`src/rtl/alu_pkg.sv`:
```
// Shared types and constants for the sequential add/subtract ALU.
// Provides state encoding, datapath width and slice-count helper.
package alu_pkg;

   localparam int ALU_W = 32;

   typedef enum logic [1:0] {
      IDLE,
      RUN,
      DONE
   } alu_seq_state_t;

   function automatic int alu_slices(input int slice_w);
      return ALU_W / slice_w;
   endfunction

endpackage

```
`src/rtl/alu_addsub_seq_32_bit_if.sv`:
```
// Request/result bundle for alu_addsub_seq_32_bit.
// master: start, sub, X, Y (ci with ADDSUB_CI_EN) out; busy, done, sum, co, ovf, zero in.
interface alu_addsub_seq_32_bit_if;
   import alu_pkg::*;

   logic             start;
   logic             sub;
   logic [ALU_W-1:0] X;
   logic [ALU_W-1:0] Y;
`ifdef ADDSUB_CI_EN
   logic             ci;
`endif
   logic             busy;
   logic             done;
   logic [ALU_W-1:0] sum;
   logic             co;
   logic             ovf;
   logic             zero;

   modport master (
`ifdef ADDSUB_CI_EN
      output ci,
`endif
      output start, sub, X, Y,
      input  busy, done, sum, co, ovf, zero
   );

   modport slave (
`ifdef ADDSUB_CI_EN
      input  ci,
`endif
      input  start, sub, X, Y,
      output busy, done, sum, co, ovf, zero
   );

endinterface

```
`src/rtl/add_rca_slice.sv`:
```
// Combinational W-bit ripple-carry slice.
// Ports: a, b, cin in; s, cout, c_msb_in (carry into the top bit) out.
module add_rca_slice #(
   parameter int W = 4
) (
   input  logic [W-1:0] a,
   input  logic [W-1:0] b,
   input  logic         cin,
   output logic [W-1:0] s,
   output logic         cout,
   output logic         c_msb_in
);

   logic [W:0] c;

   always_comb begin
      c    = '0;
      s    = '0;
      c[0] = cin;
      for (int i = 0; i < W; i++) begin
         s[i]   = a[i] ^ b[i] ^ c[i];
         c[i+1] = (a[i] & b[i]) | (c[i] & (a[i] ^ b[i]));
      end
   end

   assign cout     = c[W];
   assign c_msb_in = c[W-1];

endmodule

```
`src/rtl/alu_addsub_seq_32_bit.sv`:
```
// Multi-cycle 32-bit add/subtract, SLICE_W bits per cycle via one reused RCA slice.
// Ports: clk, rst (async, active high), bus (slave modport). Macro ADDSUB_CI_EN adds ci.
module alu_addsub_seq_32_bit
   import alu_pkg::*;
#(
   parameter int SLICE_W = 4
) (
   input  logic                  clk,
   input  logic                  rst,
   alu_addsub_seq_32_bit_if.slave bus
);

   localparam int N      = alu_slices(SLICE_W);
   localparam int IDX_W  = (N > 1) ? $clog2(N) : 1;
   localparam int BASE_W = $clog2(ALU_W);
   localparam logic [IDX_W-1:0] LAST = IDX_W'(N - 1);

   alu_seq_state_t   state_q, state_d;
   logic [ALU_W-1:0] a_q, a_d;
   logic [ALU_W-1:0] b_q, b_d;
   logic [ALU_W-1:0] sum_q, sum_d;
   logic [IDX_W-1:0] idx_q, idx_d;
   logic             carry_q, carry_d;
   logic             c31_q, c31_d;
   logic             co_q, co_d;
   logic             ovf_q, ovf_d;
   logic             zero_q, zero_d;
   logic             busy_q, busy_d;
   logic             done_q, done_d;

   logic [BASE_W-1:0]  base;
   logic [SLICE_W-1:0] sl_a;
   logic [SLICE_W-1:0] sl_b;
   logic [SLICE_W-1:0] sl_s;
   logic               sl_cout;
   logic               sl_c31;
   logic               cin0;

   assign base = BASE_W'(int'(idx_q) * SLICE_W);
   assign sl_a = a_q[base +: SLICE_W];
   assign sl_b = b_q[base +: SLICE_W];

`ifdef ADDSUB_CI_EN
   assign cin0 = bus.ci;
`else
   assign cin0 = bus.sub;
`endif

   add_rca_slice #(
      .W (SLICE_W)
   ) u_slice (
      .a        (sl_a),
      .b        (sl_b),
      .cin      (carry_q),
      .s        (sl_s),
      .cout     (sl_cout),
      .c_msb_in (sl_c31)
   );

   always_comb begin
      state_d = state_q;
      a_d     = a_q;
      b_d     = b_q;
      sum_d   = sum_q;
      idx_d   = idx_q;
      carry_d = carry_q;
      c31_d   = c31_q;
      co_d    = co_q;
      ovf_d   = ovf_q;
      zero_d  = zero_q;
      busy_d  = busy_q;
      done_d  = 1'b0;
      unique case (state_q)
         IDLE: begin
            if (bus.start) begin
               a_d     = bus.X;
               b_d     = bus.sub ? ~bus.Y : bus.Y;
               carry_d = cin0;
               idx_d   = '0;
               sum_d   = '0;
               co_d    = 1'b0;
               ovf_d   = 1'b0;
               zero_d  = 1'b0;
               busy_d  = 1'b1;
               state_d = RUN;
            end
         end
         RUN: begin
            sum_d[base +: SLICE_W] = sl_s;
            carry_d = sl_cout;
            // only the value from the last slice survives
            c31_d   = sl_c31;
            idx_d   = idx_q + IDX_W'(1);
            if (idx_q == LAST) begin
               state_d = DONE;
            end
         end
         DONE: begin
            co_d    = carry_q;
            ovf_d   = c31_q ^ carry_q;
            zero_d  = (sum_q == '0);
            done_d  = 1'b1;
            busy_d  = 1'b0;
            state_d = IDLE;
         end
         default: begin
            state_d = IDLE;
         end
      endcase
   end

   always_ff @(posedge clk or posedge rst) begin
      if (rst) begin
         state_q <= IDLE;
         a_q     <= '0;
         b_q     <= '0;
         sum_q   <= '0;
         idx_q   <= '0;
         carry_q <= 1'b0;
         c31_q   <= 1'b0;
         co_q    <= 1'b0;
         ovf_q   <= 1'b0;
         zero_q  <= 1'b0;
         busy_q  <= 1'b0;
         done_q  <= 1'b0;
      end else begin
         state_q <= state_d;
         a_q     <= a_d;
         b_q     <= b_d;
         sum_q   <= sum_d;
         idx_q   <= idx_d;
         carry_q <= carry_d;
         c31_q   <= c31_d;
         co_q    <= co_d;
         ovf_q   <= ovf_d;
         zero_q  <= zero_d;
         busy_q  <= busy_d;
         done_q  <= done_d;
      end
   end

   assign bus.busy = busy_q;
   assign bus.done = done_q;
   assign bus.sum  = sum_q;
   assign bus.co   = co_q;
   assign bus.ovf  = ovf_q;
   assign bus.zero = zero_q;

endmodule

```
`src/flat_wrapper.sv`:
```
// flat-port wrapper written by rule: the top's interface ports become plain ports
module alu_addsub_seq_32_bit_flat import alu_pkg::*;
#(
   parameter int SLICE_W = 4
)
  (clk, rst, bus_start, bus_sub, bus_X, bus_Y, bus_busy, bus_done, bus_sum, bus_co, bus_ovf, bus_zero);
  alu_addsub_seq_32_bit_if bus_i ();
  input  logic clk;
  input  logic rst;
  input wire logic [$bits(bus_i.start)-1:0] bus_start;
  input wire logic [$bits(bus_i.sub)-1:0] bus_sub;
  input wire logic [$bits(bus_i.X)-1:0] bus_X;
  input wire logic [$bits(bus_i.Y)-1:0] bus_Y;
  output wire logic [$bits(bus_i.busy)-1:0] bus_busy;
  output wire logic [$bits(bus_i.done)-1:0] bus_done;
  output wire logic [$bits(bus_i.sum)-1:0] bus_sum;
  output wire logic [$bits(bus_i.co)-1:0] bus_co;
  output wire logic [$bits(bus_i.ovf)-1:0] bus_ovf;
  output wire logic [$bits(bus_i.zero)-1:0] bus_zero;
  assign bus_i.start = bus_start;
  assign bus_i.sub = bus_sub;
  assign bus_i.X = bus_X;
  assign bus_i.Y = bus_Y;
  assign bus_busy = bus_i.busy;
  assign bus_done = bus_i.done;
  assign bus_sum = bus_i.sum;
  assign bus_co = bus_i.co;
  assign bus_ovf = bus_i.ovf;
  assign bus_zero = bus_i.zero;
  alu_addsub_seq_32_bit #(.SLICE_W(SLICE_W)) u_core (.clk(clk), .rst(rst), .bus(bus_i));
endmodule
```
`config.mk`:
```
export PLATFORM = asap7
export DESIGN_NAME = alu_addsub_seq_32_bit_flat
export DESIGN_NICKNAME = d
export VERILOG_FILES = /design/src/rtl/alu_pkg.sv /design/src/rtl/alu_addsub_seq_32_bit_if.sv /design/src/rtl/add_rca_slice.sv /design/src/rtl/alu_addsub_seq_32_bit.sv /design/src/flat_wrapper.sv
export SDC_FILE = /design/constraint.sdc
export NUM_CORES = 1
export LEC_CHECK = 0
export ABC_CLOCK_PERIOD_IN_PS = 790
export BUFFER_PORTS_ARGS = -buffer_cell BUFx3_ASAP7_75t_R
export CAP_MARGIN = 20
export CORE_ASPECT_RATIO = 1.4
export CORE_MARGIN = 1
export CORE_UTILIZATION = 30
export CORNER = WC
export CTS_BUF_LIST = BUFx8_ASAP7_75t_R
export DETAILED_ROUTE_END_ITERATION = 10
export SYNTH_ARGS = -nofsm -noshare
export SYNTH_HDL_FRONTEND = slang
export SYNTH_SLANG_ARGS = --single-unit
export TNS_END_PERCENT = 1
```
`constraint.sdc`:
```
# times in ps, capacitances in fF
create_clock -name clk -period 790 [get_ports clk]
set_input_delay 0 -clock clk [delete_from_list [all_inputs] [get_ports clk]]
set_output_delay 0 -clock clk [all_outputs]
set_load 1 [all_outputs]
```
==> flow_summary.json, run 1 <==
{
  "via_per_inst": 6.01,
  "cts_tree": "done",
  "timing.hold.ws_ps": 2.62,
  "cp.arrival_ps": 783,
  "avgRoutedWirePerCell_um": 1.86,
  "top_layer": "M5",
  "worstHoldEndpoint": "u_core.idx_q[1]",
  "path_class": "reg2reg",
  "grt-ovfl-total": 0,
  "worst-r2r-cell-count": 13,
  "worstHoldPathType": "in2reg",
  "cts_setup_buffers": 0,
  "path_max_fanout": 26,
  "avgSynthCellArea_um2": 0.150,
  "fin_crit_sh_pct": 93.1,
  "cts_made_buffers": 9,
  "fin_util_pct": 40.2,
  "clock_path_buffers": 2,
  "grt_pass1_vias": 6182,
  "rsz0062_at_grt": "false",
  "max_slew_margin_pct": 22.9,
  "final_common_cell": "BUFx2",
  "cts_resized": 0,
  "cts_sinks": 108,
  "cts-root-buf": "BUFx8",
  "place_congestion": 0.536,
  "synthFlopType": "DFFASRHQNx1",
  "clk_pin_slew_worst_paths_ps": 31,
  "drive_above_1_share_pct": 48.3,
  "die_area_um2": 361,
  "clock_latency_ps": 82,
  "setup_viol": 0,
  "syn_inst": 578,
  "m4_wirelength_um": 148,
  "ctsHoldBuffers": 133,
  "reg2reg_to": "u_core.bus.sum[15]",
  "cp_slowest_cell": "DFFASRHQNx1",
  "slowest_delay_ps": 124,
  "place_inst": 915,
  "rows": 74,
  "portBuffers": 104,
  "io_pins": 105,
  "finClkSkew_ps": 6.99,
  "vias": 6435,
  "end_kind": "flop",
  "grt_pass1_wl_mm": 3.11,
  "ir_drop_uv": 5310,
  "cp_common_cell": "FAx1",
  "period_minus_slack_ps": 736,
  "routed_wl_mm": 1.99,
  "syn_to_final_growth_pct": 32.8,
  "grt_max_degree": 61,
  "synth_cell_types": 39,
  "htree_levels": 3,
  "worst_setup_path_start_kind": "flop",
  "hold_path_startpoint": "bus_start",
  "fillers": 1466,
  "synth_seq_cells": 108,
  "cp_data_required_time_ps": 838,
  "die_h_um": 22.1,
  "start_util_pct": 30.3,
  "finalHoldViolCount": 0,
  "p_per_area_mw_per_mm2": 7050,
  "antenna_left": 0,
  "p_leak_nw": 1110,
  "worstHoldPathCells": 4,
  "r2r_slack_ps": 54,
  "drc": 0,
  "drt_iter0_markers": 213,
  "wl_m2_um": 713,
  "fin_tns_setup_ps": 0,
  "fin_cells": 1070,
  "cap_violations": 0,
  "cp-startpoint": "u_core.idx_q[1]",
  "die-width_um": 16.4,
  "crit_chain": "BUFx5, AND2x2, AO21x1, OR2x2, AO32x1, FAx1, FAx1, INVx1, FAx1, INVx1, FAx1, BUFx2, OAI21x1",
  "yosysSeqAreaShare_pct": 47.3,
  "maxSlewViolCount": 0,
  "m3RoutedLength_mm": 1.07,
  "tightestPinTransition_ps": 247,
  "final_nets": 989,
  "status": "finished clean",
  "r2r_start": "u_core.idx_q[1]",
  "dp_hpwl_mm": 1.50,
  "track_usage_pct": 6.82,
  "synth_area_um2": 86.6,
  "layout_common_cells": "BUFx2 (152), BUFx3 (108), DFFASRHQNx1 (108), TIEHIx1 (108), OA21x2 (79)",
  "max_freq_ghz": 1.36,
  "first_pass_iters": 4,
  "num_antenna_cells": 0,
  "coreArea_um2": 286,
  "ys_async_sr_fraction_pct": 100,
  "synth_warnings": 1
}
[worst max-delay path: cells and delay by family (launching register included)]
kind | cells | cell delay (ps)
DFF | 1 | 124
adders and majority gates | 4 | 187
buffers and inverters | 4 | 198
AOI/OAI and AO/OA | 3 | 114
and+or+nand+nor | 2 | 76
[flip-flops by register name, summed over array words and instances, names as in the netlist]
signal / count
u_core.c31_q: 1
u_core.a_q: 32
u_core.carry_q: 1
u_core.bus.ovf: 1
u_core.b_q: 32
u_core.bus.busy: 1
u_core.bus.co: 1
u_core.bus.zero: 1
u_core.state_q: 2
u_core.idx_q: 3
u_core.bus.done: 1
u_core.bus.sum: 32
[cell usage after synthesis, types with 2 or more instances]
cell / number / area share [%]
DFFASRHQNx1: 108 / 47
OA21x2: 79 / 9.3
NAND2x1: 68 / 6.9
INVx1: 63 / 3.2
OR3x1: 35 / 3.5
BUFx2: 29 / 2.4
OAI21x1: 27 / 3.6
AO21x1: 24 / 2.4
XOR2x2: 22 / 4.1
AND2x2: 14 / 1.4
OA211x2: 14 / 1.9
OR2x2: 12 / 1.2
XNOR2x2: 11 / 2.0
AND5x1: 10 / 1.3
AND4x1: 6 / 0.71
NOR2x1: 6 / 0.61
OR4x1: 5 / 0.59
AND3x1: 4 / 0.40
BUFx3: 4 / 0.40
FAx1: 4 / 0.94
OAI22x1: 4 / 0.67
AO221x1: 3 / 0.51
BUFx12f: 3 / 0.91
BUFx4f: 3 / 0.40
NAND2x2: 3 / 0.51
AO211x2: 2 / 0.54
AOI21x1: 2 / 0.27
OA222x2: 2 / 0.40
[cells by family (layout without fill, tap and decap cells)]
logic type / after synthesis / in the layout / synth area share (%)
simple gates: 166 / 166 / 17.6
compound gates: 160 / 160 / 20.1
flops: 108 / 108 / 47.3
buf+inv: 106 / 343 / 7.87
xor+xnor: 33 / 33 / 6.11
fa+ha+maj: 4 / 4 / 0.943
other cells: 1 / 108 / 0.0505
[cell type report]
cell class	instances	area [µm²]	share of cell area, %
clock buffers	9	1.57	1.37
clock inverters	7	0.919	0.799
inverters	66	3.11	2.70
multi-input cells	363	38.8	33.7
flip-flops and latches	108	40.9	35.6
well taps	148	4.32	3.75
tie cells	108	4.72	4.11
repair buffers	261	20.6	18.0
[routing by layer]
metal  GRT usage (%)  up-vias
M2              14.4     3582
M6                 0        0
M1                 -     2481
M5              1.98        0
M7                 0        -
M4              1.75       55
M3              14.9      317
[per-stage QoR]
stage	cell area, µm²	worst slack (ps)	total power, mW
2_1_floorplan	91.2	107	0.630
5_1_grt	115	18.7	0.844
6_report	115	54.4	0.810
3_3_place_gp	102	63.9	0.707
3_5_place_dp	102	58.3	0.710
4_1_cts	115	53.9	0.814
[how the worst max path moves through the flow]
stage	end	depth (start not counted)
2_1_floorplan	u_core.bus.sum[11]	14
3_3_place_gp	u_core.bus.sum[7]	13
3_5_place_dp	u_core.bus.sum[31]	13
4_1_cts	u_core.bus.sum[31]	13
5_1_grt	u_core.bus.sum[15]	13
6_report	u_core.bus.sum[15]	13
[where the power goes]
group / switching [mW] / internal, mW / leakage, nW
sequential: 0.0462 / 0.213 / 270
clock: 0.0470 / 0.0349 / 41.8
combinational: 0.234 / 0.234 / 796
(Power assumes the default switching activity.)
==> inputs of run 2 (changes only) <==
GPL_ROUTABILITY_DRIVEN = 0   (was not set)
PLACE_DENSITY_LB_ADDON = 0.3   (was not set)
==> run 2 against run 1 <==
Net effect:
- clock skew shrank 0.97 ps
- worst setup slack got worse by 14 ps
- non-clock buffer count decreased by 11
- via count is 0.90% lower
- global-route usage rose by 0.090 points
- critical path depth did not move
==> flow_summary.json, run 2 (synthesized netlist as in run 1, its figures left out) <==
{
  "grt_pass1_vias": 5973,
  "drive_above_1_share_pct": 47.5,
  "crit_chain": "BUFx4, AND2x2, AO21x1, OR2x2, AO32x1, FAx1, FAx1, INVx1, FAx1, INVx1, FAx1, BUFx2, OAI21x1",
  "path_class": "reg2reg",
  "finClkSkew_ps": 6.02,
  "status": "finished clean",
  "setup_viol": 0,
  "track_usage_pct": 6.91,
  "cp_slowest_cell": "DFFASRHQNx1",
  "avgRoutedWirePerCell_um": 1.89,
  "fin_tns_setup_ps": 0,
  "clock_latency_ps": 81,
  "worstHoldPathCells": 4,
  "dp_hpwl_mm": 1.48,
  "tightestPinTransition_ps": 246,
  "rsz0062_at_grt": "false",
  "p_switching_mw": 0.323,
  "htree_levels": 3,
  "fin_crit_sh_pct": 94.9,
  "die-width_um": 16.4,
  "start_util_pct": 30.3,
  "final_area_um2": 114,
  "period_minus_slack_ps": 749,
  "max_slew_margin_pct": 23.2,
  "final_nets": 978,
  "dpl_cell_area_um2": 102,
  "cp.depth": 13,
  "cts_tree": "done",
  "p_int_mw": 0.482,
  "worstHoldPathType": "in2reg",
  "fin_total_pwr_mw": 0.806,
  "cp_data_required_time_ps": 839,
  "path_max_fanout": 27,
  "worst-r2r-cell-count": 13,
  "cp.arrival_ps": 798,
  "clock_path_buffers": 2,
  "drt_iter0_markers": 177,
  "cts_sinks": 108,
  "grt_max_degree": 58,
  "routed_wl_mm": 2.00,
  "p_sw_share_pct": 40.1,
  "finalHoldViolCount": 0,
  "num_antenna_cells": 0,
  "m4_wirelength_um": 142,
  "syn_to_final_growth_pct": 31.7,
  "via_per_inst": 6.03,
  "die_h_um": 22.1,
  "slowest_delay_ps": 116,
  "worst_setup_path_start_kind": "flop",
  "portBuffers": 104,
  "vias": 6377,
  "cts_made_buffers": 9,
  "clk_pin_slew_worst_paths_ps": 29,
  "power_frac_seq_pct": 32.3,
  "cts-root-buf": "BUFx8",
  "io_pins": 105,
  "p_comb_share_pct": 57.5,
  "final_common_cell": "BUFx2",
  "place_inst": 914,
  "maxSlewViolCount": 0,
  "cp_common_cell": "FAx1",
  "ir_drop_uv": 3240,
  "cap_violations": 0,
  "wl_m2_um": 727,
  "pwr-share-clk_pct": 10.1,
  "die_area_um2": 361,
  "fin_util_pct": 39.9,
  "drc": 0,
  "p_leak_nw": 1100,
  "crit_family": "buffers and inverters",
  "antenna_left": 0,
  "grt_pass1_wl_mm": 3.14,
  "grt-ovfl-total": 0,
  "fin_cells": 1058,
  "path_buf_inv": 4,
  "max_freq_ghz": 1.33,
  "rows": 74,
  "m3RoutedLength_mm": 1.08,
  "p_per_area_mw_per_mm2": 7070,
  "end_kind": "flop",
  "layout_common_cells": "BUFx2 (141), DFFASRHQNx1 (108), TIEHIx1 (108), BUFx3 (107), OA21x2 (79)",
  "first_pass_iters": 3,
  "coreArea_um2": 286
}
run 2: worst register-to-register path: stages (launching register included):
cell and delay (ps):
DFFASRHQNx1 116, BUFx4 84, AND2x2 52, AO21x1 32, OR2x2 34, AO32x1 54, FAx1 50, FAx1 42
INVx1 30, FAx1 29, INVx1 32, FAx1 71, BUFx2 63, OAI21x1 28
run 2: layer usage:
layer	track usage (%)	vias up	share of wire, %
M1	-	2458	-
M2	14.6	3574	36
M3	15.1	285	54
M4	1.85	60	7.1
M5	2.06	0	2.8
M6	0	0	0
M7	0	-	0
run 2: stage by stage:
step	hold slack [ps]	worst slack [ps]
after floorplan	14.8	107
after global placement	38.2	46.7
after detailed placement	38.4	39.7
after CTS	0.375	35.9
after global routing	0.0380	6.17
final	2.25	40.5
run 2: power by group through the flow:
stage | logic [mW] | registers (mW) | clock network [mW]
6_report | 0.464 | 0.261 | 0.0817
5_1_grt | 0.488 | 0.265 | 0.0862
4_1_cts | 0.464 | 0.262 | 0.0825
3_5_place_dp | 0.445 | 0.265 | 0
3_3_place_gp | 0.443 | 0.265 | 0
2_1_floorplan | 0.379 | 0.251 | 0
run 2: final timing paths:
check / start / endpoint / slack [ps]
hold / removal: bus_X[18] / u_core.a_q[18] / 2
setup / recovery: u_core.idx_q[1] / u_core.bus.sum[23] / 41
setup reg to reg: u_core.idx_q[1] / u_core.bus.sum[23] / 41
max in group asynchronous: rst / u_core.a_q[2] / 562
hold reg to reg: u_core.bus.co / u_core.bus.co / 85
min in group asynchronous: rst / u_core.b_q[18] / 7
run 2: timing repair:
| action | CTS | global route |
|---|---|---|
| setup buffers | 0 | 1 |
| resized for setup | 0 | 1 |
| setup endpoints to repair | 0 | 7 |
| hold endpoints to repair | 125 | 5 |
| hold buffers | 123 | 5 |
run 2: final cells by class:
class	instances	area [µm²]
fill	1499	172
sequential	108	40.9
multi-input combinational	363	38.8
timing repair buffer	250	19.9
tie	108	4.72
tap	148	4.32
inverter	66	3.11
clock buffer	11	1.92
clock inverter	4	0.306
